The PDK used here is IHP SG13G2 with a modified .lib file: the timing, capacitance and power values were changed, while the .lef, .gds and wire RC files are unchanged. All results below are for the modified .lib, and differ from what the original PDK gives.

## src/rtl/ram_arb_pkg.sv

```systemverilog
// ram_arb_pkg
//   Shared types and defaults for the RAM port arbiter. The width defaults
//   match the single-port RAM and the SPI slave that share its channel.
//   Contents:
//     DEF_DATA_SIZE / DEF_INST_SIZE / DEF_RD_TIMEOUT  default parameters
//     opcode_t      two-bit command opcode in the MSBs of a command word
//     state_t       arbiter sequence state
//     lock_accepts  which opcodes the owner may send while a sequence is locked
package ram_arb_pkg;

   localparam int DEF_DATA_SIZE  = 8;
   localparam int DEF_INST_SIZE  = 10;
   localparam int DEF_RD_TIMEOUT = 15;

   typedef enum logic [1:0] {
      OP_WR_ADDR = 2'b00,
      OP_WR_DATA = 2'b01,
      OP_RD_ADDR = 2'b10,
      OP_RD_DATA = 2'b11
   } opcode_t;

   typedef enum logic [1:0] {
      IDLE    = 2'd0,
      LOCK_WR = 2'd1,
      LOCK_RD = 2'd2,
      WAIT_RD = 2'd3
   } state_t;

   // Inside a write lock only write opcodes may pass (re-address or data);
   // inside a read lock only read opcodes. Anything else waits at the input.
   function automatic logic lock_accepts(input state_t s, input opcode_t op);
      case (s)
         LOCK_WR: return (op == OP_WR_ADDR) || (op == OP_WR_DATA);
         LOCK_RD: return (op == OP_RD_ADDR) || (op == OP_RD_DATA);
         default: return 1'b0;
      endcase
   endfunction

endpackage

```

## src/rtl/ram_arb_rd_timer.sv

```systemverilog
// ram_arb_rd_timer
//   Cycle counter for the read-wait state of the arbiter.
//   Ports:
//     sclk     in   clock
//     rst      in   synchronous active-high reset
//     start    in   the read-data command is being accepted; count restarts at 0
//     run      in   arbiter is waiting for read data; count advances
//     expired  out  RD_TIMEOUT cycles of waiting have elapsed (valid while run)
module ram_arb_rd_timer #(
   parameter int RD_TIMEOUT = 15
) (
   input  logic sclk,
   input  logic rst,
   input  logic start,
   input  logic run,
   output logic expired
);

   localparam int CNT_W = $clog2(RD_TIMEOUT + 1);
   // The count reads 0 in the first waiting cycle, so the last allowed
   // cycle is RD_TIMEOUT-1; the abort takes effect at the end of it.
   localparam logic [CNT_W-1:0] LAST = CNT_W'(RD_TIMEOUT - 1);

   logic [CNT_W-1:0] count_reg;

   always_ff @(posedge sclk) begin
      if (rst || start) begin
         count_reg <= '0;
      end else if (run && (count_reg != LAST)) begin
         count_reg <= count_reg + CNT_W'(1);
      end
   end

   assign expired = run && (count_reg == LAST);

endmodule

```

## src/rtl/ram_port_arbiter.sv

```systemverilog
// ram_port_arbiter
//   Shares the single-port RAM command/readback channel between two
//   requesters (SPI slave and on-chip host). Two-word sequences
//   (write addr -> write data, read addr -> read data -> readback) are kept
//   atomic; sequences are granted round-robin and readback is routed to the
//   requester that owns the read.
//   Ports:
//     sclk, rst                  clock, synchronous active-high reset
//     reqN_cmd / reqN_valid      command word from requester N
//     reqN_ready                 word accepted this cycle (combinational)
//     reqN_rdata / reqN_rvalid   readback to requester N, rvalid is a 1-cycle pulse
//     ram_cmd / ram_cmd_valid    command word to RAM, one pulse per accepted word
//     ram_rdata / ram_rvalid     readback from RAM
//     owner                      current / last granted requester
//     rd_timeout                 1-cycle pulse when a read is aborted
module ram_port_arbiter
   import ram_arb_pkg::*;
#(
   parameter int DATA_SIZE  = DEF_DATA_SIZE,
   parameter int INST_SIZE  = DEF_INST_SIZE,
   parameter int RD_TIMEOUT = DEF_RD_TIMEOUT
) (
   input  logic                 sclk,
   input  logic                 rst,
   input  logic [INST_SIZE-1:0] req0_cmd,
   input  logic                 req0_valid,
   output logic                 req0_ready,
   output logic [DATA_SIZE-1:0] req0_rdata,
   output logic                 req0_rvalid,
   input  logic [INST_SIZE-1:0] req1_cmd,
   input  logic                 req1_valid,
   output logic                 req1_ready,
   output logic [DATA_SIZE-1:0] req1_rdata,
   output logic                 req1_rvalid,
   output logic [INST_SIZE-1:0] ram_cmd,
   output logic                 ram_cmd_valid,
   input  logic [DATA_SIZE-1:0] ram_rdata,
   input  logic                 ram_rvalid,
   output logic                 owner,
   output logic                 rd_timeout
);

   logic [1:0][INST_SIZE-1:0] req_cmd;
   logic [1:0]                req_valid;
   logic [1:0]                req_ready;
   opcode_t                   req_op [2];

   state_t                    state_reg, state_next;
   logic                      owner_reg, owner_next;
   logic                      rr_ptr_reg, rr_ptr_next;
   logic [INST_SIZE-1:0]      ram_cmd_reg, ram_cmd_next;
   logic                      ram_cmd_valid_reg, ram_cmd_valid_next;
   logic [1:0][DATA_SIZE-1:0] rdata_reg, rdata_next;
   logic [1:0]                rvalid_reg, rvalid_next;
   logic                      timeout_reg, timeout_next;

   logic                      winner;
   logic                      sel;
   opcode_t                   sel_op;
   logic                      accept;
   logic                      rd_expired;

   assign req_cmd[0]   = req0_cmd;
   assign req_cmd[1]   = req1_cmd;
   assign req_valid[0] = req0_valid;
   assign req_valid[1] = req1_valid;

   generate
      for (genvar gi = 0; gi < 2; gi++) begin : g_req
         assign req_op[gi]    = opcode_t'(req_cmd[gi][INST_SIZE-1 -: 2]);
         // Only the selected requester can ever see ready, so a pending
         // word from the other side simply waits at its input.
         assign req_ready[gi] = accept && (sel == 1'(gi));
      end
   endgenerate

   // IDLE grant: a lone requester wins; on a tie the round-robin pointer decides.
   always_comb begin
      if (req_valid[0] && req_valid[1]) begin
         winner = rr_ptr_reg;
      end else begin
         winner = req_valid[1];
      end
   end

   assign sel    = (state_reg == IDLE) ? winner : owner_reg;
   assign sel_op = req_op[sel];

   always_comb begin
      accept = 1'b0;
      case (state_reg)
         IDLE:             accept = |req_valid;
         LOCK_WR, LOCK_RD: accept = req_valid[sel] && lock_accepts(state_reg, sel_op);
         default:          accept = 1'b0;
      endcase
   end

   ram_arb_rd_timer #(
      .RD_TIMEOUT (RD_TIMEOUT)
   ) u_rd_timer (
      .sclk    (sclk),
      .rst     (rst),
      .start   (accept && (sel_op == OP_RD_DATA)),
      .run     (state_reg == WAIT_RD),
      .expired (rd_expired)
   );

   // Next-state and registered-output logic.
   always_comb begin
      state_next         = state_reg;
      owner_next         = owner_reg;
      rr_ptr_next        = rr_ptr_reg;
      ram_cmd_next       = ram_cmd_reg;
      ram_cmd_valid_next = 1'b0;
      rdata_next         = rdata_reg;
      rvalid_next        = 2'b00;
      timeout_next       = 1'b0;

      if (accept) begin
         ram_cmd_next       = req_cmd[sel];
         ram_cmd_valid_next = 1'b1;
         owner_next         = sel;
         // Same opcode mapping holds in IDLE and in the locks: an address
         // (re)opens its lock, write data closes the sequence, read data
         // waits for the RAM (a lone read data reads the RAM's current address).
         case (sel_op)
            OP_WR_ADDR: state_next = LOCK_WR;
            OP_RD_ADDR: state_next = LOCK_RD;
            OP_RD_DATA: state_next = WAIT_RD;
            default: begin
               state_next  = IDLE;
               rr_ptr_next = ~sel;
            end
         endcase
      end else if (state_reg == WAIT_RD) begin
         if (ram_rvalid) begin
            rdata_next[owner_reg]  = ram_rdata;
            rvalid_next[owner_reg] = 1'b1;
            state_next             = IDLE;
            rr_ptr_next            = ~owner_reg;
         end else if (rd_expired) begin
            rdata_next[owner_reg]  = '0;
            rvalid_next[owner_reg] = 1'b1;
            timeout_next           = 1'b1;
            state_next             = IDLE;
            rr_ptr_next            = ~owner_reg;
         end
      end
   end

   always_ff @(posedge sclk) begin
      if (rst) begin
         state_reg         <= IDLE;
         owner_reg         <= 1'b0;
         rr_ptr_reg        <= 1'b0;
         ram_cmd_reg       <= '0;
         ram_cmd_valid_reg <= 1'b0;
         rdata_reg         <= '0;
         rvalid_reg        <= 2'b00;
         timeout_reg       <= 1'b0;
      end else begin
         state_reg         <= state_next;
         owner_reg         <= owner_next;
         rr_ptr_reg        <= rr_ptr_next;
         ram_cmd_reg       <= ram_cmd_next;
         ram_cmd_valid_reg <= ram_cmd_valid_next;
         rdata_reg         <= rdata_next;
         rvalid_reg        <= rvalid_next;
         timeout_reg       <= timeout_next;
      end
   end

   assign req0_ready    = req_ready[0];
   assign req1_ready    = req_ready[1];
   assign req0_rdata    = rdata_reg[0];
   assign req1_rdata    = rdata_reg[1];
   assign req0_rvalid   = rvalid_reg[0];
   assign req1_rvalid   = rvalid_reg[1];
   assign ram_cmd       = ram_cmd_reg;
   assign ram_cmd_valid = ram_cmd_valid_reg;
   assign owner         = owner_reg;
   assign rd_timeout    = timeout_reg;

endmodule

```

## config.mk

```make
export PLATFORM = ihp-sg13g2
export DESIGN_NAME = ram_port_arbiter
export DESIGN_NICKNAME = d
export VERILOG_FILES = /design/src/rtl/ram_arb_pkg.sv /design/src/rtl/ram_arb_rd_timer.sv /design/src/rtl/ram_port_arbiter.sv
export SDC_FILE = /design/constraint.sdc
export NUM_CORES = 1
export LEC_CHECK = 0
export ABC_AREA = 0
export BUFFER_PORTS_ARGS = -buffer_cell sg13g2_buf_2
export CAP_MARGIN = 20
export CELL_PAD_IN_SITES_DETAIL_PLACEMENT = 1
export CELL_PAD_IN_SITES_GLOBAL_PLACEMENT = 2
export CORE_MARGIN = 20
export CORE_UTILIZATION = 34
export CTS_BUF_LIST = sg13g2_buf_4 sg13g2_buf_8
export DETAILED_ROUTE_END_ITERATION = 7
export GPL_TIMING_DRIVEN = 0
export LIB_FILES = /design/modified/sg13g2_stdcell_typ_1p20V_25C.lib
export PLACE_DENSITY_LB_ADDON = 0.1
export SYNTH_ARGS = -nofsm -noshare
export SYNTH_HDL_FRONTEND = slang
export SYNTH_SLANG_ARGS = --single-unit
```

## constraint.sdc

```tcl
create_clock -name sclk -period 1.75 [get_ports sclk]
set_input_delay 0.35 -clock sclk [delete_from_list [all_inputs] [get_ports sclk]]
set_output_delay 0.35 -clock sclk [all_outputs]
set_load 0.05 [all_outputs]
```

## ihp-sg13g2_excerpts/config.mk

```make
# From ihp-sg13g2/config.mk (excerpt)
# A value set with ?= is a default, which the design's own settings replace.
export DONT_USE_CELLS += \
sg13g2_lgcp_1 \
sg13g2_sighold \
sg13g2_slgcp_1 \
sg13g2_dfrbp_2
export MIN_ROUTING_LAYER    ?= Metal2
export MAX_ROUTING_LAYER    ?= Metal5
```

## ihp-sg13g2_excerpts/tech.lef

```lef
# From ihp-sg13g2/lef/sg13g2_tech.lef (excerpt)
LAYER Metal1
  TYPE ROUTING ;
  DIRECTION HORIZONTAL ;
  PITCH 0.42 ;
  WIDTH 0.16 ;
END Metal1
LAYER Metal2
  TYPE ROUTING ;
  DIRECTION VERTICAL ;
  PITCH 0.48 ;
  WIDTH 0.20 ;
END Metal2
LAYER Metal3
  TYPE ROUTING ;
  DIRECTION HORIZONTAL ;
  PITCH 0.42 ;
  WIDTH 0.20 ;
END Metal3
LAYER Metal4
  TYPE ROUTING ;
  DIRECTION VERTICAL ;
  PITCH 0.48 ;
  WIDTH 0.20 ;
END Metal4
LAYER Metal5
  TYPE ROUTING ;
  DIRECTION HORIZONTAL ;
  PITCH 0.42 ;
  WIDTH 0.20 ;
END Metal5
# From ihp-sg13g2/lef/sg13g2_stdcell.lef (excerpt)
SITE CoreSite
  CLASS CORE ;
  SIZE 0.48 BY 3.78 ;
END CoreSite
```

## ihp-sg13g2_excerpts/setRC.tcl

```tcl
# From ihp-sg13g2/setRC.tcl (excerpt)
# Resistance in kohm and capacitance in pF, per um of wire. Final timing uses extracted values instead.
set_layer_rc -layer Metal2 -resistance 2.53519E-03 -capacitance 1.69121E-04
set_layer_rc -layer Metal3 -resistance 1.54329E-03 -capacitance 1.82832E-04
set_layer_rc -layer Metal4 -resistance 6.31424E-04 -capacitance 1.66454E-04
set_layer_rc -layer Metal5 -resistance 6.84051E-04 -capacitance 8.57431E-05
set_wire_rc -signal -resistance 2.07259E-03 -capacitance 1.73072E-04
set_wire_rc -clock -resistance 2.48603E-03 -capacitance 1.44812E-04
```

## ihp-sg13g2_excerpts/modified/cells.lib

```liberty
/* modified .lib (not the original values) */
/* An excerpt, not the whole library; the values are the modified ones that the flow read. It holds,
   for a selection of cell families, the type with the most total area after synthesis of the first
   run. Some cells of the worst setup path after synthesis of the first run are included. Delay
   tables are given for some arcs of that path, cut to the rows and columns near its slews and
   loads. Where several tables fit an arc's edges, the slowest sets its delay; tables that set no
   delay on this path are left out. The other tables are samples, cut to their first index points.
   Everything else is left out. */
/* /design/modified/sg13g2_stdcell_typ_1p20V_25C.lib (modified) */
library (sg13g2_stdcell_typ_1p20V_25C) {
  delay_model : table_lookup;
  capacitive_load_unit (1,pf);
  leakage_power_unit : "1pW";
  time_unit : "1ns";
  voltage_unit : "1V";
  input_threshold_pct_fall : 50;
  input_threshold_pct_rise : 50;
  nom_voltage : 1.2;
  output_threshold_pct_fall : 50;
  output_threshold_pct_rise : 50;
  slew_lower_threshold_pct_fall : 20;
  slew_lower_threshold_pct_rise : 20;
  slew_upper_threshold_pct_fall : 80;
  slew_upper_threshold_pct_rise : 80;
  power_lut_template (POWER_7x7ds1) {
    variable_1 : input_transition_time;
    variable_2 : total_output_net_capacitance;
  }
  lu_table_template (TIMING_DELAY_7x7ds1) {
    variable_1 : input_net_transition;
    variable_2 : total_output_net_capacitance;
  }
  power_lut_template (passive_POWER_7x1ds1) {
    variable_1 : input_transition_time;
  }
  cell (sg13g2_a21oi_1) {
    area : 9.072;
    cell_leakage_power : 141.951;
    pin (Y) {
      direction : "output";
      function : "!((A1*A2)+B1)";
      timing () {
        related_pin : "B1";
        timing_sense : negative_unate;
        timing_type : combinational;
        when : "(A1 * !A2)";
        cell_fall (TIMING_DELAY_7x7ds1) {
          index_1 ("0.0186, 0.0966");
          index_2 ("0.001, 0.0234");
          values ( \
            "0.0282716, 0.0944284", \
            "0.0559416, 0.153064" \
          );
        }
      }
    }
    pin (A1) {
      direction : "input";
      capacitance : 0.00364684;
      rise_capacitance : 0.00361296;
      fall_capacitance : 0.00368072;
    }
    pin (A2) {
      direction : "input";
      capacitance : 0.00368988;
      rise_capacitance : 0.00374594;
      fall_capacitance : 0.00363382;
    }
    pin (B1) {
      direction : "input";
      capacitance : 0.00348273;
      rise_capacitance : 0.00356805;
      fall_capacitance : 0.00339743;
    }
  }
  cell (sg13g2_a221oi_1) {
    area : 14.5152;
    pin (Y) {
      direction : "output";
      function : "!((A1*A2)+(B1*B2)+C1)";
      timing () {
        related_pin : "B1";
        timing_sense : negative_unate;
        timing_type : combinational;
        when : "(A1 * !A2 * B2 * !C1)";
        cell_rise (TIMING_DELAY_7x7ds1) {
          index_1 ("0.0186, 0.0966");
          index_2 ("0.001, 0.0234");
          values ( \
            "0.121203, 0.376215", \
            "0.155073, 0.413957" \
          );
        }
      }
    }
    pin (A1) {
      direction : "input";
      capacitance : 0.00358953;
      rise_capacitance : 0.00355891;
      fall_capacitance : 0.00362014;
    }
    pin (A2) {
      direction : "input";
      capacitance : 0.00363299;
      rise_capacitance : 0.00369142;
      fall_capacitance : 0.00357457;
    }
    pin (B1) {
      direction : "input";
      capacitance : 0.00353868;
      rise_capacitance : 0.00352861;
      fall_capacitance : 0.00354875;
    }
    pin (B2) {
      direction : "input";
      capacitance : 0.00365491;
      rise_capacitance : 0.00373315;
      fall_capacitance : 0.00357669;
    }
    pin (C1) {
      direction : "input";
      capacitance : 0.00345564;
      rise_capacitance : 0.00354938;
      fall_capacitance : 0.0033619;
    }
  }
  cell (sg13g2_and2_1) {
    area : 9.072;
    pin (X) {
      direction : "output";
      function : "(A*B)";
      timing () {
        related_pin : "A";
        timing_sense : positive_unate;
        timing_type : combinational;
        cell_rise (TIMING_DELAY_7x7ds1) {
          index_1 ("0.0186, 0.0966, 0.174");
          index_2 ("0.001, 0.0234");
          values ( \
            "0.078231, 0.159397", \
            "0.116215, 0.198529", \
            "0.141141, 0.22443" \
          );
        }
      }
    }
    pin (A) {
      direction : "input";
      capacitance : 0.00371214;
      rise_capacitance : 0.00371478;
      fall_capacitance : 0.00370948;
    }
    pin (B) {
      direction : "input";
      capacitance : 0.00370274;
      rise_capacitance : 0.00378067;
      fall_capacitance : 0.0036248;
    }
  }
  cell (sg13g2_and3_1) {
    area : 12.7008;
    cell_leakage_power : 193.594;
    pin (X) {
      direction : "output";
      function : "(A*B*C)";
    }
    pin (A) {
      direction : "input";
      capacitance : 0.00370215;
      rise_capacitance : 0.00369176;
      fall_capacitance : 0.00371253;
    }
    pin (B) {
      direction : "input";
      capacitance : 0.00367104;
      rise_capacitance : 0.00373253;
      fall_capacitance : 0.00360954;
    }
    pin (C) {
      direction : "input";
      capacitance : 0.00368282;
      rise_capacitance : 0.00376185;
      fall_capacitance : 0.00360379;
    }
  }
  cell (sg13g2_buf_8) {
    area : 23.5872;
    cell_leakage_power : 824.301;
    pin (X) {
      direction : "output";
      function : "A";
      timing () {
        related_pin : "A";
        timing_sense : positive_unate;
        timing_type : combinational;
        cell_rise (TIMING_DELAY_7x7ds1) {
          index_1 ("0.174, 0.3294");
          index_2 ("0.001, 0.1872");
          values ( \
            "0.127738, 0.209796", \
            "0.166152, 0.25303" \
          );
        }
      }
    }
    pin (A) {
      direction : "input";
      capacitance : 0.00967933;
      rise_capacitance : 0.009841;
      fall_capacitance : 0.00951767;
    }
  }
  cell (sg13g2_dfrbpq_1) {
    area : 48.9888;
    cell_leakage_power : 719.828;
    pin (Q) {
      direction : "output";
      function : "IQ";
      timing () {
        related_pin : "CLK";
        timing_sense : non_unate;
        timing_type : rising_edge;
        cell_rise (TIMING_DELAY_7x7ds1) {
          index_1 ("0.0186, 0.0966, 0.174");
          index_2 ("0.039, 0.0648");
          values ( \
            "0.341685, 0.434397", \
            "0.391043, 0.483293", \
            "0.423986, 0.516222" \
          );
        }
      }
    }
    pin (CLK) {
      direction : "input";
      capacitance : 0.00379446;
      rise_capacitance : 0.00406801;
      fall_capacitance : 0.00347532;
      internal_power () {
        rise_power (passive_POWER_7x1ds1) {
          index_1 ("0.0186, 0.0966");
          values ( \
            "0.0102735, 0.00991427" \
          );
        }
      }
    }
    pin (D) {
      direction : "input";
      capacitance : 0.00194488;
      rise_capacitance : 0.00193106;
      fall_capacitance : 0.00195872;
    }
    pin (RESET_B) {
      direction : "input";
      capacitance : 0.00696872;
      rise_capacitance : 0.00698233;
      fall_capacitance : 0.00695738;
    }
    ff (IQ,IQN) {
      clear : "RESET_B'";
      clocked_on : "CLK";
      next_state : "D";
    }
  }
  cell (sg13g2_inv_1) {
    area : 5.4432;
    cell_leakage_power : 132.937;
    pin (Y) {
      direction : "output";
      function : "!(A)";
      timing () {
        related_pin : "A";
        timing_sense : negative_unate;
        timing_type : combinational;
        cell_rise (TIMING_DELAY_7x7ds1) {
          index_1 ("0.0186, 0.0966, 0.174");
          index_2 ("0.001, 0.0234");
          values ( \
            "0.0176856, 0.0730113", \
            "0.0342567, 0.109546", \
            "0.042535, 0.138486" \
          );
        }
      }
    }
    pin (A) {
      direction : "input";
      capacitance : 0.00432985;
      rise_capacitance : 0.00440799;
      fall_capacitance : 0.00425172;
    }
  }
  cell (sg13g2_mux2_1) {
    area : 18.144;
    cell_leakage_power : 423.703;
    pin (X) {
      direction : "output";
      function : "(!S*A0)+(S*A1)";
      internal_power () {
        related_pin : "S";
        rise_power (POWER_7x7ds1) {
          index_1 ("0.0186, 0.0966, 0.174");
          index_2 ("0.001, 0.0234");
          values ( \
            "0.0136152, 0.0141861", \
            "0.0134781, 0.0140201", \
            "0.0134313, 0.0138671" \
          );
        }
      }
    }
    pin (A0) {
      direction : "input";
      capacitance : 0.00372594;
      rise_capacitance : 0.00378283;
      fall_capacitance : 0.00366903;
    }
    pin (A1) {
      direction : "input";
      capacitance : 0.00386538;
      rise_capacitance : 0.00392205;
      fall_capacitance : 0.00380871;
    }
    pin (S) {
      direction : "input";
      capacitance : 0.00676742;
      rise_capacitance : 0.00682943;
      fall_capacitance : 0.0067054;
    }
  }
  cell (sg13g2_mux2_2) {
    area : 19.9584;
    pin (X) {
      direction : "output";
      function : "(!S*A0)+(S*A1)";
      timing () {
        related_pin : "S";
        timing_sense : negative_unate;
        timing_type : combinational;
        when : "(A0 * !A1)";
        cell_fall (TIMING_DELAY_7x7ds1) {
          index_1 ("0.0186, 0.0966");
          index_2 ("0.001, 0.0468");
          values ( \
            "0.123169, 0.183687", \
            "0.148854, 0.209566" \
          );
        }
      }
    }
    pin (A0) {
      direction : "input";
      capacitance : 0.00371459;
      rise_capacitance : 0.00376748;
      fall_capacitance : 0.00366168;
    }
    pin (A1) {
      direction : "input";
      capacitance : 0.00385286;
      rise_capacitance : 0.00390594;
      fall_capacitance : 0.00379978;
    }
    pin (S) {
      direction : "input";
      capacitance : 0.00675652;
      rise_capacitance : 0.00681872;
      fall_capacitance : 0.00669431;
    }
  }
  cell (sg13g2_nand3_1) {
    area : 9.072;
    cell_leakage_power : 182.216;
    pin (Y) {
      direction : "output";
      function : "!(A*B*C)";
      timing () {
        related_pin : "A";
        timing_sense : negative_unate;
        timing_type : combinational;
        cell_rise (TIMING_DELAY_7x7ds1) {
          index_1 ("0.0186, 0.0966");
          index_2 ("0.001, 0.0234, 0.039");
          values ( \
            "0.0243377, 0.0849178, 0.125995", \
            "0.0468295, 0.12575, 0.168147" \
          );
        }
      }
      internal_power () {
        related_pin : "C";
        rise_power (POWER_7x7ds1) {
          index_1 ("0.0186, 0.0966");
          index_2 ("0.001, 0.0234");
          values ( \
            "0.00232837, 0.00234017", \
            "0.00211818, 0.00223454" \
          );
        }
      }
    }
    pin (A) {
      direction : "input";
      capacitance : 0.0038013;
      rise_capacitance : 0.00384878;
      fall_capacitance : 0.00375382;
    }
    pin (B) {
      direction : "input";
      capacitance : 0.00397253;
      rise_capacitance : 0.00411168;
      fall_capacitance : 0.00383337;
    }
    pin (C) {
      direction : "input";
      capacitance : 0.0039325;
      rise_capacitance : 0.00409233;
      fall_capacitance : 0.00377268;
    }
  }
  cell (sg13g2_nor2_1) {
    area : 7.2576;
    cell_leakage_power : 189.066;
    pin (Y) {
      direction : "output";
      function : "!(A+B)";
      timing () {
        related_pin : "B";
        timing_sense : negative_unate;
        timing_type : combinational;
        cell_rise (TIMING_DELAY_7x7ds1) {
          index_1 ("0.0186, 0.0966, 0.174");
          index_2 ("0.039, 0.0648");
          values ( \
            "0.348269, 0.548347", \
            "0.396064, 0.596913", \
            "0.442704, 0.643457" \
          );
        }
      }
    }
    pin (A) {
      direction : "input";
      capacitance : 0.003588;
      rise_capacitance : 0.00355437;
      fall_capacitance : 0.00362163;
    }
    pin (B) {
      direction : "input";
      capacitance : 0.00344449;
      rise_capacitance : 0.00353147;
      fall_capacitance : 0.0033575;
    }
  }
  cell (sg13g2_o21ai_1) {
    area : 9.072;
    cell_leakage_power : 163.366;
    pin (Y) {
      direction : "output";
      function : "!((A1+A2)*B1)";
      timing () {
        related_pin : "A1";
        timing_sense : negative_unate;
        timing_type : combinational;
        cell_rise (TIMING_DELAY_7x7ds1) {
          index_1 ("0.0186, 0.0966, 0.174");
          index_2 ("0.001, 0.0234, 0.039");
          values ( \
            "0.0621626, 0.207973, 0.307815", \
            "0.0886739, 0.23811, 0.338215", \
            "0.105912, 0.263901, 0.364373" \
          );
        }
      }
    }
    pin (A1) {
      direction : "input";
      capacitance : 0.003911;
      rise_capacitance : 0.00401845;
      fall_capacitance : 0.00380355;
    }
    pin (A2) {
      direction : "input";
      capacitance : 0.0038751;
      rise_capacitance : 0.00409195;
      fall_capacitance : 0.00365825;
    }
    pin (B1) {
      direction : "input";
      capacitance : 0.00372317;
      rise_capacitance : 0.00382756;
      fall_capacitance : 0.00361878;
    }
  }
  cell (sg13g2_or2_1) {
    area : 9.072;
    cell_leakage_power : 158.555;
    pin (X) {
      direction : "output";
      function : "(A+B)";
      timing () {
        related_pin : "A";
        timing_sense : positive_unate;
        timing_type : combinational;
        cell_rise (TIMING_DELAY_7x7ds1) {
          index_1 ("0.0186, 0.0966, 0.174");
          index_2 ("0.001, 0.0234, 0.039");
          values ( \
            "0.0682037, 0.148033, 0.200587", \
            "0.113172, 0.193634, 0.246252", \
            "0.142171, 0.223685, 0.276254" \
          );
        }
      }
    }
    pin (A) {
      direction : "input";
      capacitance : 0.00316;
      rise_capacitance : 0.0031479;
      fall_capacitance : 0.00317208;
    }
    pin (B) {
      direction : "input";
      capacitance : 0.00294031;
      rise_capacitance : 0.00300667;
      fall_capacitance : 0.00287395;
    }
  }
  cell (sg13g2_tiehi) {
    area : 7.2576;
    cell_leakage_power : 66.776;
    pin (L_HI) {
      direction : "output";
      function : "1";
    }
  }
  cell (sg13g2_xor2_1) {
    area : 14.5152;
    cell_leakage_power : 194.058;
    pin (X) {
      direction : "output";
      function : "(A^B)";
      timing () {
        related_pin : "A";
        timing_sense : non_unate;
        timing_type : combinational;
        cell_rise (TIMING_DELAY_7x7ds1) {
          index_1 ("0.0186, 0.0966, 0.174");
          index_2 ("0.001, 0.0234");
          values ( \
            "0.0734077, 0.238334", \
            "0.109175, 0.279709", \
            "0.131062, 0.314538" \
          );
        }
      }
    }
    pin (A) {
      direction : "input";
      capacitance : 0.00672197;
      rise_capacitance : 0.00680197;
      fall_capacitance : 0.00664195;
    }
    pin (B) {
      direction : "input";
      capacitance : 0.00600866;
      rise_capacitance : 0.00610362;
      fall_capacitance : 0.00591371;
    }
  }
}
```

The following results are with the modified .lib, not the original.
# Cells and area after synthesis of the first run, for the excerpt's cell types
# synth_cells_by_type
lib_cell	count	total_area_um2
dfrbpq_1	38	1861.6
mux2_1	12	217.7
nand3_1	22	199.6
nor2_1	27	196.0
a21oi_1	21	190.5
buf_8	3	70.8
o21ai_1	6	54.4
xor2_1	3	43.5
mux2_2	2	39.9
and3_1	3	38.1
and2_1	4	36.3
a221oi_1	2	29.0
or2_1	3	27.2
inv_1	4	21.8
tiehi	1	7.3
other types (16)	65	620.5
total	216	3654.2

# Cell delays on the worst setup path before layout of the first run
# Ideal clock, no wire load.
# synth_path_start
path_kind	flip-flop to output port
launch_clock_arrival_ns	0.0000
# synth_path_arcs
lib_cell	arc	edges	input_transition_ns	fanout	output_load_pF	cell_delay_ns
dfrbpq_1	CLK->Q	rise->rise	0.0000	2	0.0598	0.4049
buf_8	A->X	rise->rise	0.3214	9	0.0411	0.1828
and2_1	A->X	rise->rise	0.0504	1	0.0036	0.1031
a21oi_1	B1->Y	rise->fall	0.0350	1	0.0036	0.0424
a221oi_1	B1->Y	fall->rise	0.0572	1	0.0044	0.1765
buf_4	A->X	rise->rise	0.1591	6	0.0299	0.1739
mux2_2	S->X	rise->fall	0.0563	5	0.0237	0.1657
buf_8	A->X	fall->fall	0.0522	10	0.0359	0.0988
nor2_1	B->Y	fall->rise	0.0324	1	0.0500	0.4421
# synth_path_end
arrival_ns	1.7900
required_time_ns	1.4000
path_slack_ns	-0.3900

The following results are with the modified .lib, not the original.
==> reports/results.tsv, run 1 <==
metric	value	unit
max reg flops	10	
worst-margin pin slew	0.310	ns
MaxCap Viol Count	0	
final setup vio count	2	
violated checks	negative setup slack	
Metal2 Track Usage GR	0.148	
Hold Path Class	in -> reg	
max-fanout violation count	0	
crit path capture type	output pin	
Boundary Pins	66	
fin worst setup slack	-0.225	ns
Final Critical Period	1.97	ns
critical path data arrival time	1.62	ns
Num CTS Buffers	9	
H-tree levels	3	
WP data required	1.40	ns
first-pass GRT wire length	13.3	mm
pin count of the biggest net entering global routing	9	
hold buffer count at cts	0	
GRT Metal3 Usage	0.0987	
Via density	5.07	
RSZ-0062 raised after global routing	true	
Crit Path Max Fanout	6	
flops & latches, synth	38	
initial antenna violation count	0	
die width	144	microns
clock-pin slew on the worst setup and hold paths	0.06	ns
clock latency on the worst-skew pair	0.26	ns
area delta synth->final	36.5	%
Nets	381	
gr busiest metal	Metal2	
Routed WL	8.72	mm
fin crit share	1.13	
r2r startpoint	state_reg[1]	
clk sinks	38	
Worst setup SP type	flop	
DRC	0	
DR WL/cell	24.7	microns
First DRT Iteration DRCs	55	
FP Rows	26	
GR Overflow Total	0	
ratio of cells with drive above 1 in the final layout	0.351	
diode count	0	
syn avg cell area	16.9	sq um
FMAX	0.506	GHz
Die H	144	microns
Starting Density	0.360	
global-route usage over all layers	0.0603	
worst-case clock buffer depth	2	
Metal4 usage	0	
Power Dens Cells	764	mW/mm^2
root buf cell	buf_4	
final antenna-violating net count	0	
Mapped Area	0.00365	sq mm
Seq/Total Area, Yosys	0.509	
Setup CP Type	reg -> out	
PortBufs	63	
die area	0.0206	sq mm
Relative slew margins	0.876	
run status	finished, violations left	
Final Max Slew Viols	0	
n_taps	0	
Static Leak	0.382	uW
r2r setup slk	0.09	ns
final hold violation count	0	
Worst VDD drop	5100	uV
Fin Hold WS	0.319	ns
HP Start	ram_rdata[4]	
post-synth cell types	31	
Core ar.	0.0101	sq mm
vias in the first global route	1995	
CP Launch Point	state_reg[1]	
Post-DP HPWL	6.97	mm
clock skew	0.0105	ns
first-pass detailed-route iteration total	4	
TritonCTS clock tree	built	
Synth Instances	216	
RD Place Congestion	0.490	
Warnings, synthesis	1	
DP Worst Slack	-0.508	ns
Vias	1789	
area by class of cell:
class,instances,area [sq um]
multi-input cells,159,1660
inverters,5,29.0
repair buffers,87,829
plain buffers,10,98.0
flip-flops and latches,38,1870
tie cells,38,276
fillers,713,5150
clock buffers,16,232
layout by cell type, fill, tap and decap left out, drive strengths merged, types with 2 or more instances in the layout:
cell type / instances
xor2: 3
a221oi: 2
a21oi: 21
mux2: 14
and2: 4
or2: 4
and3: 3
o21ai: 6
nand2b: 4
and4: 2
inv: 5
buf: 113
nor2: 30
nor3: 12
dfrbpq: 38
tiehi: 38
nand3: 22
nand2: 27
worst max-delay path, cell delays in order, from the launching register on:
cell	delay, ns
dfrbpq_2	0.31
or2_2	0.16
nor2_2	0.06
a221oi_1	0.21
buf_4	0.18
mux2_2	0.16
buf_8	0.09
and2_2	0.11
buf_8	0.10
cells in the mapped netlist:
| master | number | area [sq um] |
|---|---|---|
| o21ai_1 | 6 | 54.4 |
| a21oi_1 | 21 | 191 |
| tiehi | 1 | 7.26 |
| nor2_1 | 27 | 196 |
| nor2b_1 | 1 | 9.07 |
| or2_1 | 3 | 27.2 |
| buf_1 | 9 | 65.3 |
| nand2_1 | 26 | 189 |
| or3_1 | 1 | 12.7 |
| nand4_1 | 1 | 10.9 |
| buf_8 | 3 | 70.8 |
| mux2_1 | 12 | 218 |
| nor3_1 | 4 | 36.3 |
| inv_1 | 4 | 21.8 |
| nor3_2 | 8 | 131 |
| a221oi_1 | 2 | 29.0 |
| or2_2 | 1 | 10.9 |
| nand3_1 | 22 | 200 |
| xnor2_1 | 1 | 14.5 |
| xor2_1 | 3 | 43.5 |
| nand2b_1 | 4 | 36.3 |
| and4_1 | 2 | 29.0 |
| inv_2 | 1 | 7.26 |
| buf_4 | 1 | 14.5 |
| dfrbpq_1 | 38 | 1860 |
| a22oi_1 | 1 | 10.8 |
| nand2_2 | 1 | 10.9 |
| and2_1 | 4 | 36.3 |
| and3_1 | 3 | 38.1 |
| mux2_2 | 2 | 39.9 |
| nor2_2 | 3 | 32.7 |
cell families after synthesis:
kind of cell,after synthesis,synth area share
AO/OA/AOI/OAI,30,0.0779
other,1,0.00199
XOR/XNOR,4,0.0159
AND/OR/NAND/NOR,111,0.275
buffers and inverters,18,0.0492
flip-flops,38,0.509
multiplexers,14,0.0705
what timing repair did:
item                                   in CTS  in global routing
setup endpoints to repair                  17                 26
setup buffers                               9                  6
endpoints found under the hold margin       0                  0
pin swaps                                   3                  4
resized for setup                          21                 17
routing by layer:
| layer | up-vias | wire length (microns) | part of all wire |
|---|---|---|---|
| Metal1 | 998 | - | - |
| Metal2 | 783 | 4760 | 0.55 |
| Metal3 | 8 | 3890 | 0.45 |
| Metal4 | 0 | 72 | 0.0083 |
| Metal5 | - | 0 | 0 |
path summary, 6_finish.rpt:
kind | end | cells past startpoint
hold / removal | req0_rdata[4] | 3
setup / recovery | req1_ready | 8
hold reg to reg | req1_rdata[3] | 2
setup reg to reg | rr_ptr_reg | 8
stage by stage:
stage	TNS (ns)	area, sq um	std cells	util	power (uW)
after floorplan	-0.0697	3930	253	-	2470
after global placement	-0.319	4500	316	0.444	2810
after detailed placement	-4.18	4580	327	0.452	2860
after CTS	-1.17	4950	350	0.488	3830
after global routing	-0.751	4990	353	0.492	4000
final	-0.446	4990	353	0.492	3810
where the power goes:
group | internal, uW | total [uW] | switching, uW
Clock | 469 | 735 | 266
Sequential | 1300 | 1380 | 73.4
Combinational | 847 | 1700 | 852
Note: power is estimated with default switching activity, not from simulation.
==> inputs of run 2 (changes only) <==
--- a/config.mk
+++ b/config.mk
@@ -11,12 +11,12 @@
 export CELL_PAD_IN_SITES_DETAIL_PLACEMENT = 1
 export CELL_PAD_IN_SITES_GLOBAL_PLACEMENT = 2
 export CORE_MARGIN = 20
-export CORE_UTILIZATION = 34
-export CTS_BUF_LIST = sg13g2_buf_4 sg13g2_buf_8
+export CORE_UTILIZATION = 33
 export DETAILED_ROUTE_END_ITERATION = 7
 export GPL_TIMING_DRIVEN = 0
 export LIB_FILES = /design/modified/sg13g2_stdcell_typ_1p20V_25C.lib
 export PLACE_DENSITY_LB_ADDON = 0.1
+export SKIP_CTS_REPAIR_TIMING = 1
 export SYNTH_ARGS = -nofsm -noshare
 export SYNTH_HDL_FRONTEND = slang
 export SYNTH_SLANG_ARGS = --single-unit
The following results are with the modified .lib, not the original.
==> run 2 against run 1 <==
  * The flow still finishes with violations (negative setup slack)
  * Global-route usage fell by 0.36 points
  * Combinational power up 15%
  * Core utilization fell by 1.5 points
==> reports/results.tsv, run 2 (synthesized netlist as in run 1, its figures left out) <==
metric	value	unit	change
MaxCap Viol Count	0		unchanged
Pwr Total	3970	uW	+4.0%
TritonCTS clock tree	built		
placed instance count	327		unchanged
clock latency on the worst-skew pair	0.26	ns	about the same
commonest non-fill, non-tap cell in the layout	buf_2		
final cell count without fillers	364		+3.1%
CP bufs+invs	5		+2
ratio of cells with drive above 1 in the final layout	0.324		-0.0271
FP Rows	27		+3.8%
worst-margin pin slew	0.317	ns	+0.00769 ns
PortBufs	63		unchanged
RSZ-0062 raised after global routing	true		
die area	0.0211	sq mm	+2.2%
Relative slew margins	0.873		-0.00307
CP max-delay cell	dfrbpq_2		
Worst path top cell family by delay	buffers and inverters		
first-pass GRT wire length	13.2	mm	-1.1%
Die H	145	microns	+1.1%
Via density	4.97		-1.9%
root buf cell	buf_4		
run status	finished, violations left		
critical path data arrival time	1.74	ns	+0.12 ns
max reg flops	10		unchanged
Max stage delay on crit path	0.28	ns	-0.03 ns
die width	145	microns	+1.1%
commonest non-fill, non-tap cells in the layout	buf_2 (67), tiehi (38), buf_1 (37)		
clock-pin slew on the worst setup and hold paths	0.06	ns	about the same
vias in the first global route	2005		+0.50%
Nets	392		+2.9%
Final Critical Period	2.09	ns	+0.119 ns
Final Max Slew Viols	0		unchanged
Core ar.	0.0107	sq mm	+5.3%
Crit Path Max Fanout	8		+2
r2r startpoint	owner		
clk sinks	38		unchanged
max-fanout violation count	0		unchanged
Hold Path Class	in -> reg		
r2r setup slk	-0.02	ns	-0.11 ns
Routed WL	8.88	mm	+1.9%
Most Frequent Cell on Critical Path	buf_8		
HP Start	ram_rdata[7]		
final antenna-violating net count	0		unchanged
Power Dens Cells	778	mW/mm^2	+1.9%
CP Launch Point	owner		
Area after DPL	0.00458	sq mm	unchanged
Static Leak	0.415	uW	+8.6%
area delta synth->final	39.5	%	
DP Worst Slack	-0.525	ns	-0.0170 ns
Worst setup SP type	flop		
H-tree levels	3		unchanged
diode count	0		unchanged
final setup vio count	5		+3
Setup CP Type	reg -> out		
n_taps	0		unchanged
final hold violation count	0		unchanged
violated checks	negative setup slack		
DR WL/cell	24.4	microns	-1.2%
First DRT Iteration DRCs	76		+38%
global-route usage over all layers	0.0567		-0.00363
fin crit share	1.20		+0.0682
crit path capture type	output pin		
cell breakdown of the critical path	buf_8, and2_1, a21oi_2, a221oi_1, buf_4, mux2_2, buf_8, buf_16, nor2_2, buf_8		
Num CTS Buffers	9		unchanged
FMAX	0.478	GHz	-5.7%
first-pass detailed-route iteration total	4		unchanged
Starting Density	0.342		-0.0181
RD Place Congestion	0.536		+9.4%
initial antenna violation count	0		unchanged
Post-DP HPWL	7.06	mm	+1.3%
WP data required	1.40	ns	about the same
Boundary Pins	66		unchanged
pin count of the biggest net entering global routing	9		unchanged
fin worst setup slack	-0.344	ns	-0.119 ns
DRC	0		unchanged
GR Overflow Total	0		unchanged
Core Util, Final	0.477		-0.0147
Worst VDD drop	4850	uV	-4.9%
Fillers	759		+6.5%
clock skew	0.00736	ns	-0.00311 ns
design area	0.00510	sq mm	+2.1%
worst-case clock buffer depth	2		unchanged
Vias	1810		+1.2%
-- run 2: cell count changes in the layout (fill, tap and decap cells not counted), sizes merged --
cell	change
buf	+11
-- run 2: final timing paths --
path / endpoint / cells past startpoint
worst min-delay path: req0_rdata[7] / 3
worst max register to register: ram_cmd[5] / 11
worst max-delay path: req0_ready / 10
worst min register to register: req0_rdata[2] / 2
-- run 2: metrics by stage --
| step | TNS, ns | hold slack [ns] |
|---|---|---|
| floorplan | -0.0697 | 0.429 |
| global placement | -0.311 | 0.376 |
| detailed placement | -4.13 | 0.383 |
| CTS | -4.53 | 0.299 |
| global route | -1.52 | 0.289 |
| finish | -0.723 | 0.309 |
-- run 2: metal layers --
layer   vias up  track usage  routed length (microns)
Metal3       13       0.0900                     3980
Metal5        -            0                        0
Metal1     1019            -                        -
Metal4        0            0                       88
Metal2      778        0.143                     4810
-- run 2: power by group --
part / switching (uW) / total, uW / internal [uW]
registers: 80.2 / 1390 / 1310
logic: 896 / 1950 / 1050
clock network: 262 / 632 / 369
total: 1240 / 3970 / 2730
-- run 2: cell type report --
| cell class | count | area, sq um | area share |
|---|---|---|---|
| Inverter | 5 | 29.0 | 0.00570 |
| Tie cell | 38 | 276 | 0.0541 |
| Multi-Input combinational cell | 159 | 1650 | 0.324 |
| Buffer | 12 | 129 | 0.0253 |
| Clock buffer | 16 | 196 | 0.0384 |
| Sequential cell | 38 | 1870 | 0.366 |
| Timing Repair Buffer | 96 | 949 | 0.186 |
-- run 2: worst reg2reg max path: stages, from the launching register on --
cell	delay, ns
dfrbpq_2	0.28
buf_8	0.11
and2_1	0.12
a21oi_2	0.04
a221oi_1	0.21
buf_4	0.18
mux2_2	0.17
buf_8	0.10
buf_16	0.08
buf_1	0.13
nor2_2	0.12
nor3_2	0.06
==> inputs of run 3 (changes only) <==
--- a/config.mk
+++ b/config.mk
@@ -10,12 +10,12 @@
 export CAP_MARGIN = 20
 export CELL_PAD_IN_SITES_DETAIL_PLACEMENT = 1
 export CELL_PAD_IN_SITES_GLOBAL_PLACEMENT = 2
-export CORE_MARGIN = 20
+export CORE_MARGIN = 25
 export CORE_UTILIZATION = 33
 export DETAILED_ROUTE_END_ITERATION = 7
-export GPL_TIMING_DRIVEN = 0
+export GPL_TIMING_DRIVEN = 1
 export LIB_FILES = /design/modified/sg13g2_stdcell_typ_1p20V_25C.lib
-export PLACE_DENSITY_LB_ADDON = 0.1
+export PLACE_DENSITY = 0.8
 export SKIP_CTS_REPAIR_TIMING = 1
 export SYNTH_ARGS = -nofsm -noshare
 export SYNTH_HDL_FRONTEND = slang
The following results are with the modified .lib, not the original.
==> run 3 against run 2 <==
  * The flow still finishes with violations (negative setup slack)
  * Critical path depth down 3
  * Final area decreased by 4.7%
  * Via count fell by 2.6%
  * Flip-flop and latch count unchanged
  * Core utilization decreased by 2.2 points
  * Die area rose by 14%
  * Total power decreased by 13%
  * Clock-buffer cell count unchanged
==> reports/results.tsv, run 3 (synthesized netlist as in run 1, its figures left out) <==
metric	value	unit	change
CP Launch Point	owner		
DP Worst Slack	0.00484	ns	+0.530 ns
WP data required	1.40	ns	about the same
commonest non-fill, non-tap cell in the layout	buf_2		
design area	0.00486	sq mm	-4.7%
Nets	378		-3.6%
Static Leak	0.425	uW	+2.2%
TritonCTS clock tree	built		
HP Start	ram_rdata[1]		
R2R cell count	8		-3
Power Dens Cells	712	mW/mm^2	-8.5%
clock latency on the worst-skew pair	0.26	ns	about the same
clock-pin slew on the worst setup and hold paths	0.06	ns	about the same
Final Critical Period	1.85	ns	-0.249 ns
reg2reg end	rr_ptr_reg		
Crit Path Max Fanout	6		-2
global-route usage over all layers	0.0497		-0.00700
r2r setup slk	0.15	ns	+0.17 ns
vias in the first global route	2027		+1.1%
Post-DP HPWL	7.17	mm	+1.5%
first-pass detailed-route iteration total	3		-1
CP max-delay cell	dfrbpq_2		
PortBufs	65		+3.2%
First DRT Iteration DRCs	62		-18%
final cell count without fillers	350		-3.8%
first-pass GRT wire length	13.0	mm	-1.0%
Area after DPL	0.00458	sq mm	about the same
run status	finished, violations left		
FMAX	0.542	GHz	+13%
n_taps	0		unchanged
Via density	5.04		+1.3%
FP Rows	27		unchanged
clk sinks	38		unchanged
Max stage delay on crit path	0.31	ns	+0.03 ns
crit path capture type	output pin		
RSZ-0062 raised after global routing	true		
placed instance count	330		+0.92%
root buf cell	buf_4		
max reg flops	10		unchanged
Worst VDD drop	7880	uV	+63%
violated checks	negative setup slack		
Relative slew margins	0.879		+0.00558
area delta synth->final	32.9	%	
max-fanout violation count	0		unchanged
r2r startpoint	owner		
Hold Path Class	in -> reg		
Worst setup SP type	flop		
Core ar.	0.0107	sq mm	unchanged
fin worst setup slack	-0.0952	ns	+0.249 ns
DR WL/cell	24.9	microns	+2.1%
cell breakdown of the critical path	and2_1, a21oi_1, a221oi_1, buf_2, mux2_2, nor2_2, buf_8		
worst-case clock buffer depth	2		unchanged
die area	0.0241	sq mm	+14%
commonest non-fill, non-tap cells in the layout	buf_2 (66), tiehi (38), dfrbpq_1 (35)		
final setup vio count	2		-3
H-tree levels	3		unchanged
DRC	0		unchanged
clock skew	0.00750	ns	+0.000143 ns
GR Overflow Total	0		unchanged
fin crit share	1.05		-0.142
initial antenna violation count	0		unchanged
pin count of the biggest net entering global routing	9		unchanged
ratio of cells with drive above 1 in the final layout	0.300		-0.0242
Routed WL	8.72	mm	-1.8%
diode count	0		unchanged
Vias	1763		-2.6%
hold endpoint	req0_rdata[1]		
Starting Density	0.342		unchanged
Die H	155	microns	+6.9%
Final Max Slew Viols	0		unchanged
critical path data arrival time	1.50	ns	-0.24 ns
MaxCap Viol Count	0		unchanged
Fillers	776		+2.2%
Num CTS Buffers	9		unchanged
Boundary Pins	66		unchanged
RD Place Congestion	0.494		-7.9%
final hold violation count	0		unchanged
hold-critical path depth	3		unchanged
Setup CP Type	reg -> out		
worst-margin pin slew	0.303	ns	-0.0140 ns
final antenna-violating net count	0		unchanged
die width	155	microns	+6.9%
## run 3: cell types whose count changed in the layout (fill, tap and decap cells not counted), sizes merged
cell,change
buf,-14
## run 3: layer usage
layer	track usage	vias to the layer above	routed length [microns]
Metal5	0	-	0
Metal4	0.000570	0	100
Metal3	0.0716	13	3420
Metal2	0.134	759	5200
Metal1	-	991	-
## run 3: worst max-delay path by stage
stage | to | depth (start not counted)
after global routing | req0_ready | 7
after CTS | req1_ready | 7
after detailed placement | req1_ready | 8
after floorplan | req0_ready | 8
final | req0_ready | 7
after global placement | req1_ready | 8
## run 3: layout make-up
class / count / area [sq um] / share of cell area
multi-input cells: 159 / 1620 / 0.334
flip-flops and latches: 38 / 1870 / 0.384
repair buffers: 94 / 865 / 0.178
tie cells: 38 / 276 / 0.0568
clock buffers: 16 / 196 / 0.0403
inverters: 5 / 29.0 / 0.00598
## run 3: where the power goes
group / switching, uW / internal, uW / total [uW]
Sequential: 68.6 / 1310 / 1370
Combinational: 800 / 662 / 1460
Clock: 252 / 369 / 621
## run 3: metrics by stage
step | power [uW] | hold slack [ns] | setup TNS (ns) | utilization
finish | 3460 | 0.319 | -0.189 | 0.455
global route | 3630 | 0.301 | -0.493 | 0.455
CTS | 3400 | 0.311 | -0.366 | 0.448
detailed placement | 2770 | 0.381 | 0 | 0.429
global placement | 2760 | 0.375 | 0 | 0.429
floorplan | 2470 | 0.429 | -0.0697 | -
## run 3: critical path: cells and delay by family (launching register included)
kind | cells | cell delay, ns
buffers and inverters | 2 | 0.29
multiplexers | 1 | 0.17
flip-flops | 1 | 0.31
AO/OA/AOI/OAI | 2 | 0.24
AND/OR/NAND/NOR | 2 | 0.24
